`src/rtl/alu_mc.sv`:
```
// alu_mc: multi-cycle signed ALU for the MUSA datapath.
// Add/sub/logic/BRFL finish in one cycle; multiply and divide
// run one bit per cycle behind a start/busy/done handshake.
//
// Ports:
//   clk, rst_n      clock, async active-low reset
//   start           request, sampled only while idle
//   func            operation code
//   op1, op2        signed operands
//   flags_in        {above, equals, overflow} compared by BRFL
//   busy            multi-cycle operation in flight
//   done            one-cycle pulse, result/flags updated
//   result          registered result
//   flags_out       registered {above, equals, overflow}
module alu_mc #(
    parameter int WIDTH = 32,
    parameter int CNT_W = $clog2(WIDTH + 1)
) (
    input  logic             clk,
    input  logic             rst_n,
    input  logic             start,
    input  logic [5:0]       func,
    input  logic [WIDTH-1:0] op1,
    input  logic [WIDTH-1:0] op2,
    input  logic [2:0]       flags_in,
    output logic             busy,
    output logic             done,
    output logic [WIDTH-1:0] result,
    output logic [2:0]       flags_out
);

    localparam logic [5:0] F_ADD  = 6'b100000;
    localparam logic [5:0] F_SUB  = 6'b100010;
    localparam logic [5:0] F_MUL  = 6'b011000;
    localparam logic [5:0] F_DIV  = 6'b011010;
    localparam logic [5:0] F_AND  = 6'b100100;
    localparam logic [5:0] F_OR   = 6'b100101;
    localparam logic [5:0] F_NOT  = 6'b100111;
    localparam logic [5:0] F_BRFL = 6'b111111;

    typedef enum logic [1:0] {
        IDLE,
        ITER,
        FIX
    } state_t;

    state_t state, state_nxt;

    logic [CNT_W-1:0]   cnt;
    // MUL: {partial product, multiplier}; DIV: {remainder, quotient}
    logic [2*WIDTH-1:0] acc;
    // multiplicand or divisor magnitude
    logic [WIDTH-1:0]   dsr;
    logic               sign;
    logic               is_div;

    logic             is_mul_f;
    logic             is_div_f;
    logic             op2_zero;
    logic             go_iter;
    logic [WIDTH-1:0] a_abs;
    logic [WIDTH-1:0] b_abs;
    logic [WIDTH-1:0] sum;
    logic [WIDTH-1:0] diff;
    logic             add_ovf;
    logic             sub_ovf;

    assign is_mul_f = (func == F_MUL);
    assign is_div_f = (func == F_DIV);
    assign op2_zero = (op2 == '0);
    assign go_iter  = start && (is_mul_f || (is_div_f && !op2_zero));

    // most-negative operand maps to 2^(WIDTH-1), still fits unsigned
    assign a_abs = op1[WIDTH-1] ? -op1 : op1;
    assign b_abs = op2[WIDTH-1] ? -op2 : op2;

    assign sum     = op1 + op2;
    assign diff    = op1 - op2;
    assign add_ovf = (op1[WIDTH-1] == op2[WIDTH-1]) &&
                     (sum[WIDTH-1] != op1[WIDTH-1]);
    assign sub_ovf = (op1[WIDTH-1] != op2[WIDTH-1]) &&
                     (diff[WIDTH-1] != op1[WIDTH-1]);

    // iteration step datapath
    logic [WIDTH:0] mul_sum;
    logic [WIDTH:0] div_shift;
    logic [WIDTH:0] div_trial;

    assign mul_sum   = {1'b0, acc[2*WIDTH-1:WIDTH]} +
                       {1'b0, {WIDTH{acc[0]}} & dsr};
    assign div_shift = {acc[2*WIDTH-1:WIDTH], acc[WIDTH-1]};
    assign div_trial = div_shift - {1'b0, dsr};

    // sign fix-up datapath
    logic [2*WIDTH-1:0] prod;
    logic [WIDTH-1:0]   quot;
    logic [WIDTH:0]     prod_top;
    logic               mul_ovf;
    logic               div_ovf;

    assign prod     = sign ? -acc : acc;
    assign quot     = sign ? -acc[WIDTH-1:0] : acc[WIDTH-1:0];
    // representable iff top WIDTH+1 bits are a pure sign extension
    assign prod_top = prod[2*WIDTH-1:WIDTH-1];
    assign mul_ovf  = !((&prod_top) || !(|prod_top));
    // only min / -1 yields a positive quotient of 2^(WIDTH-1)
    assign div_ovf  = !sign && acc[WIDTH-1];

    always_ff @(posedge clk or negedge rst_n) begin
        if (!rst_n) begin
            state <= IDLE;
        end else begin
            state <= state_nxt;
        end
    end

    always_comb begin
        state_nxt = state;
        busy      = 1'b0;
        unique case (state)
            IDLE: begin
                if (go_iter) state_nxt = ITER;
            end
            ITER: begin
                busy = 1'b1;
                if (cnt == CNT_W'(1)) state_nxt = FIX;
            end
            FIX: begin
                busy      = 1'b1;
                state_nxt = IDLE;
            end
            default: state_nxt = IDLE;
        endcase
    end

    always_ff @(posedge clk or negedge rst_n) begin
        if (!rst_n) begin
            cnt       <= '0;
            acc       <= '0;
            dsr       <= '0;
            sign      <= 1'b0;
            is_div    <= 1'b0;
            done      <= 1'b0;
            result    <= '0;
            flags_out <= 3'b000;
        end else begin
            done <= 1'b0;
            unique case (state)
                IDLE: begin
                    if (go_iter) begin
                        acc    <= {{WIDTH{1'b0}}, is_mul_f ? b_abs : a_abs};
                        dsr    <= is_mul_f ? a_abs : b_abs;
                        sign   <= op1[WIDTH-1] ^ op2[WIDTH-1];
                        is_div <= is_div_f;
                        cnt    <= CNT_W'(WIDTH);
                    end else if (start) begin
                        done <= 1'b1;
                        unique case (func)
                            F_ADD: begin
                                result    <= sum;
                                flags_out <= {2'b00, add_ovf};
                            end
                            F_SUB: begin
                                result    <= diff;
                                flags_out <= {$signed(op1) > $signed(op2),
                                              op1 == op2, sub_ovf};
                            end
                            F_DIV: begin
                                result    <= '0;
                                flags_out <= 3'b001;
                            end
                            F_AND:  result <= op1 & op2;
                            F_OR:   result <= op1 | op2;
                            F_NOT:  result <= ~op1;
                            F_BRFL: begin
                                result <= {{(WIDTH-1){1'b0}},
                                           op1[2:0] == flags_in};
                            end
                            default: ;
                        endcase
                    end
                end
                ITER: begin
                    cnt <= cnt - CNT_W'(1);
                    if (is_div) begin
                        // restoring step: keep trial only if non-negative
                        acc <= div_trial[WIDTH] ?
                               {div_shift[WIDTH-1:0], acc[WIDTH-2:0], 1'b0} :
                               {div_trial[WIDTH-1:0], acc[WIDTH-2:0], 1'b1};
                    end else begin
                        acc <= {mul_sum, acc[WIDTH-1:1]};
                    end
                end
                FIX: begin
                    result    <= is_div ? quot : prod[WIDTH-1:0];
                    flags_out <= {2'b00, is_div ? div_ovf : mul_ovf};
                    done      <= 1'b1;
                end
                default: ;
            endcase
        end
    end

endmodule

```
`config.mk`:
```
export PLATFORM = asap7
export DESIGN_NAME = alu_mc
export DESIGN_NICKNAME = d
export VERILOG_FILES = /design/src/rtl/alu_mc.sv
export SDC_FILE = /design/constraint.sdc
export NUM_CORES = 1
export LEC_CHECK = 0
export BUFFER_PORTS_ARGS = -buffer_cell BUFx2_ASAP7_75t_R
export CAP_MARGIN = 25
export CORE_UTILIZATION = 65
export CORNER = BC
export CTS_CLUSTER_SIZE = 30
export DETAILED_ROUTE_END_ITERATION = 10
export GPL_ROUTABILITY_DRIVEN = 0
export HOLD_SLACK_MARGIN = 15.0
export MAX_ROUTING_LAYER = M5
export PLACE_DENSITY_LB_ADDON = 0.2
export SYNTH_ARGS = -nofsm -noshare
export SYNTH_HDL_FRONTEND = slang
export SYNTH_SLANG_ARGS = --single-unit
```
`constraint.sdc`:
```
# times in ps, capacitances in fF
create_clock -name clk -period 1130 [get_ports clk]
set_input_delay 169.5 -clock clk [delete_from_list [all_inputs] [get_ports clk]]
set_output_delay 169.5 -clock clk [all_outputs]
set_load 2 [all_outputs]
```
* Word level (Yosys, flattened, before mapping)
Cells that the tools add are included.
Operators by class: order comparisons 1, mux-type cells 29, bitwise operators 5, add/sub/neg operators 9, equality and inequality tests 23, reduce and logical (&&, ||, !) cells 23
Operators with widths (count):
- two-way mux 32 bit | 8
- two-way mux 64 bit | 4
- one-hot mux 32 bit (7 select lines) | 1
- one-hot mux 64 bit (2 select lines) | 1
- negator 32 bit | 3
- bitwise AND 32 bit | 2
- negator 64 bit | 1
- one-hot mux 32 bit (2 select lines) | 1
- equality test 6 bit (second input constant) | 6
- adder 32 x 32 -> 33 bit | 1
- AND reduction 33 bit | 1
- OR reduction 33 bit | 1
- subtractor 33 x 32 -> 33 bit | 1
- adder 32 bit | 1
- equality test 32 bit | 1
- greater-than comparator 32 bit | 1
- zero test 32 bit | 1
- inverter 32 bit | 1
- OR 32 bit | 1
- subtractor 32 bit | 1
- equality test 6 x 5 -> 1 bit (second input constant) | 2
- one-hot mux 6 bit (2 select lines) | 1
- one-hot mux 3 bit (3 select lines) | 1
- inequality test 2 bit (second input constant) | 4
- other kinds (25) | 44
Word-level totals: word-level logic and storage cells 99, bits in registers 142

* Longest topological paths before layout
word-level depth 8, depth in mapped cells 18, depth with buffers taken out 14

* Worst setup path before layout
No wires, ideal clock.
path type input to register, from input op2[3], to register result[31], stages on the path 15, data required time 1124.6 ps, setup time 5.4 ps, slack 625.0 ps, buffers on the path 1, arrival 499.6 ps, cells stage by stage BUFx2 -> XNOR2x2 -> OA211x2 -> OA31x2 -> OR4x1 -> AO31x2 -> AO21x1 -> AND2x2 -> OA21x2 -> FAx1 -> INVx1 -> AO222x2 -> AO221x1 -> OA211x2 -> AO21x1
On the way: cells in the longest elaborated chain, start to end 7, elaborated cells between the ends (all ways) 13
RTL lines:
- from (decl) | RTL line 24 | input logic [WIDTH-1:0] op2,
- parallel branches: the longest is 7 deep, another holds subtractor 32 bit
- to (signal assigned) | RTL line 160 | result <= sum;
- to (signal assigned) | RTL line 164 | result <= diff;
- to (signal assigned) | RTL line 172 | F_AND: result <= op1 & op2;
- to (decl) | RTL line 28 | output logic [WIDTH-1:0] result,
Several ways; the timed one is not identified. The select of a mux whose other input is x is not followed. A chain may end at the register's enable or synchronous reset.

* Final worst setup path
from input op2[3], to register dsr[24]
On the way: cells in the longest elaborated chain, start to end 6, elaborated cells between the ends (all ways) 9
RTL lines:
- parallel branches: the longest is 6 deep, another holds negator 32 bit
- to (signal assigned) | RTL line 152 | dsr <= is_mul_f ? a_abs : b_abs;
- to (decl) | RTL line 53 | logic [WIDTH-1:0] dsr;
Several ways; the timed one is not identified.

==> metrics.cfg <==
[grt]
grt_pass1_wl_um = 13400
grt_max_degree = 91
grt_pass1_vias = 24423
grt-ovfl-total = 0
track_usage_pct = 23.0

[floorplan]
die_h_um = 24.5
num_rows = 83
num_io_pins = 113
start_util_pct = 65.4
die_x_um = 24.5
die_area_sq_um = 600
coreArea_sq_um = 503

[sta]
worst_slack_ps = 578
rsz0062_at_grt = no
clock_skew_ps = 9.29
hold_violations = 0
fmax_mhz = 1810
final.min_clock_period_ps = 552
setup_viol = 0
maxSlewHeadroom_pct = 8.34
slew_violations = 0
setup-tns-final_ps = 0
whs_ps = 38.9
worstMarginPinSlew_ps = 293
fin_crit_sh_pct = 48.9

[cells_and_area]
final_cell_area_sq_um = 339
n_fill_cell = 2757
n_antenna_cell = 0
syn_to_final_growth_pct = 2.98
drive_above_1_share_pct = 44.3
finalNetCount = 2943
ff_latch_area_sq_um = 53.8
multi_input_area_sq_um = 247

[yosys]
synth.distinct_cells = 46
synthesis.area_sq_um = 329
synthSimpleGateAreaFrac_pct = 26.0
synthCells = 2818
synth_compound_area_share_pct = 28.5
synthAdderAreaFrac_pct = 4.55
avgSynthCellArea_sq_um = 0.117
synth_comb_area_leader = compound AO/OA/AOI/OAI gates
ys.flop_type = DFFASRHQNx1
synth-seq-cells = 142
synth_xor_xnor_area_share_pct = 16.1
async_flop_share_pct = 100
ys_warn_count = 1
ys_seq_area_share_pct = 16.4

[worst_setup_path]
crit_fanout = 44
crit_path_frequent_cell = OR4x1
crit_chain = BUFx2, OR5x1, OR4x1, OR3x1, OR4x1, OR3x1, OAI21x1, OR4x1, BUFx3, INVx2, OA211x2, AOI21x1
arrival_ps = 593
end_kind = flop
cpMaxStageDelayCell = OA211x2
critPathRequiredTime_ps = 1171
critical-path-max-stage-delay_ps = 49
path_class = in -> reg
crit_path_start_kind = input pin

[clocking]
tritoncts = done
clkTransAtPathRegs_ps = 12
clkLatencyLatePin_ps = 65
cts_buffers = 17
numClockSinks = 142
cts_resized = 0
cts_max_level = 4
cts_setup_buffers = 0
ctsRootBufferMaster = BUFx8
cts_max_path_buffers = 2
hold_buffers = 0

[route]
first_iter_violations = 976
drc = 0
wl_m4_um = 1320
firstDrtPassIters = 5
viasPerCell = 9.19
routedWlPerCell_um = 2.94
drt-total-wl_um = 8930
num_vias = 27940
wl_m3_um = 4450
ant_nets = 0
wl_m2_um = 2840

[power]
p_per_area_nw_per_um2 = 4150
peakVddDrop_mv = 1.94
leakage_uw = 0.231

[place]
dp_hpwl_um = 6850
io_buffers = 112
dpl_worst_slack_ps = 541
postPlaceCellArea_sq_um = 332

[run_status]
outcome = completed

[run]
cap_violations = 0

[hold_path]
hold_path.class = reg -> reg

[critical path, delay by kind of cell]
kind            cells  cell delay, ps
buf+inv             3             112
simple gates        6             201
compound gates      3              76
[placed cells by master (no fill, tap or decap), types with 4 or more instances in the layout]
cell / instances
AND2x2: 254
AND3x1: 83
AND4x1: 91
AND5x1: 24
AO211x2: 4
AO21x1: 248
AO221x1: 46
AO222x2: 22
AO22x1: 20
AO31x2: 8
AO32x1: 47
AOI211x1: 10
AOI21x1: 39
AOI221x1: 4
AOI22x1: 14
BUFx16f: 16
BUFx2: 113
BUFx3: 11
DFFASRHQNx1: 142
FAx1: 4
INVx1: 231
INVx2: 4
INVx5: 5
MAJx2: 108
NAND2x1: 166
NAND3x1: 6
NOR2x1: 104
OA211x2: 156
OA21x2: 138
OA22x2: 12
OA31x2: 5
OAI21x1: 38
OAI22x1: 9
OR2x2: 73
OR3x1: 82
OR4x1: 37
OR5x1: 11
TIEHIx1: 142
XNOR2x2: 269
XOR2x2: 60
[worst paths after layout]
path                            slack (ps)  depth (start not counted)                    end                   from
min in group asynchronous              121                          1    acc[56]$_DFFE_PN0P_                  rst_n
max in group asynchronous              868                          2    acc[14]$_DFFE_PN0P_                  rst_n
worst min register to register          39                          1  result[7]$_DFFE_PN0P_  result[7]$_DFFE_PN0P_
worst max-delay path                   578                         12    dsr[24]$_DFFE_PN0P_                 op2[3]
worst max register to register         662                         11    acc[39]$_DFFE_PN0P_    acc[36]$_DFFE_PN0P_
worst min-delay path                    39                          1  result[7]$_DFFE_PN0P_  result[7]$_DFFE_PN0P_
[final cells by class]
cell class	count	area share (%)
clock inverter	10	0.340
tie	142	1.83
clock buffer	21	1.75
tap	166	1.43
sequential	142	15.9
inverter	235	3.05
timing repair buffer	124	2.78
multi-input combinational	2201	72.9
[through the flow]
step | total power, uW | instances | util (%)
2_1_floorplan | 1050 | 2959 | -
5_1_grt | 1440 | 3041 | 67.3
3_5_place_dp | 1140 | 3010 | 65.9
3_3_place_gp | 1130 | 3009 | 65.9
4_1_cts | 1390 | 3041 | 67.3
6_report | 1410 | 3041 | 67.3
[flip-flops by register name, indices dropped and copies added (netlist names)]
register,flops
cnt,6
result,32
flags_out,3
is_div,1
dsr,32
acc,64
sign,1
done,1
state,2
[kinds of logic (layout without fill, tap and decap cells)]
| kind of cell | Yosys count | count (layout) |
|---|---|---|
| xor gates and xnor gates | 330 | 330 |
| adders and majority gates | 112 | 112 |
| buffers and inverters | 474 | 390 |
| and+or+nand+nor | 935 | 935 |
| AOI/OAI and AO/OA | 824 | 824 |
| DFF | 142 | 142 |
| other | 1 | 142 |
[layer usage]
layer	GRT usage, %	vias up	part of all wire, %
M6	-	0	0
M5	4.57	0	3.6
M1	-	9904	-
M4	3.38	256	15
M3	37.0	2656	50
M7	-	-	0
M2	40.8	15124	32
[synth_stat cells, types with 9 or more instances]
| cell type | number | share of area (%) |
|---|---|---|
| XNOR2x2 | 269 | 13 |
| AND2x2 | 254 | 6.8 |
| AO21x1 | 248 | 6.6 |
| INVx1 | 232 | 3.1 |
| BUFx2 | 228 | 5.0 |
| NAND2x1 | 166 | 4.4 |
| OA211x2 | 156 | 5.5 |
| DFFASRHQNx1 | 142 | 16 |
| OA21x2 | 138 | 4.3 |
| MAJx2 | 108 | 4.3 |
| NOR2x1 | 104 | 2.8 |
| AND4x1 | 91 | 2.8 |
| AND3x1 | 83 | 2.2 |
| OR3x1 | 82 | 2.2 |
| OR2x2 | 73 | 1.9 |
| XOR2x2 | 60 | 2.9 |
| AO32x1 | 47 | 1.7 |
| AO221x1 | 46 | 2.0 |
| AOI21x1 | 39 | 1.4 |
| OAI21x1 | 38 | 1.3 |
| OR4x1 | 37 | 1.1 |
| AND5x1 | 24 | 0.85 |
| AO222x2 | 22 | 1.2 |
| AO22x1 | 20 | 0.80 |
| AOI22x1 | 14 | 0.62 |
| OA22x2 | 12 | 0.53 |
| OR5x1 | 11 | 0.39 |
| AOI211x1 | 10 | 0.53 |
| OAI22x1 | 9 | 0.40 |
[power breakdown]
group / internal [uW] / switching [uW] / total [uW]
clock: 156 / 98.0 / 254
combinational: 453 / 369 / 822
sequential: 218 / 113 / 331
(Power assumes the default switching activity.)
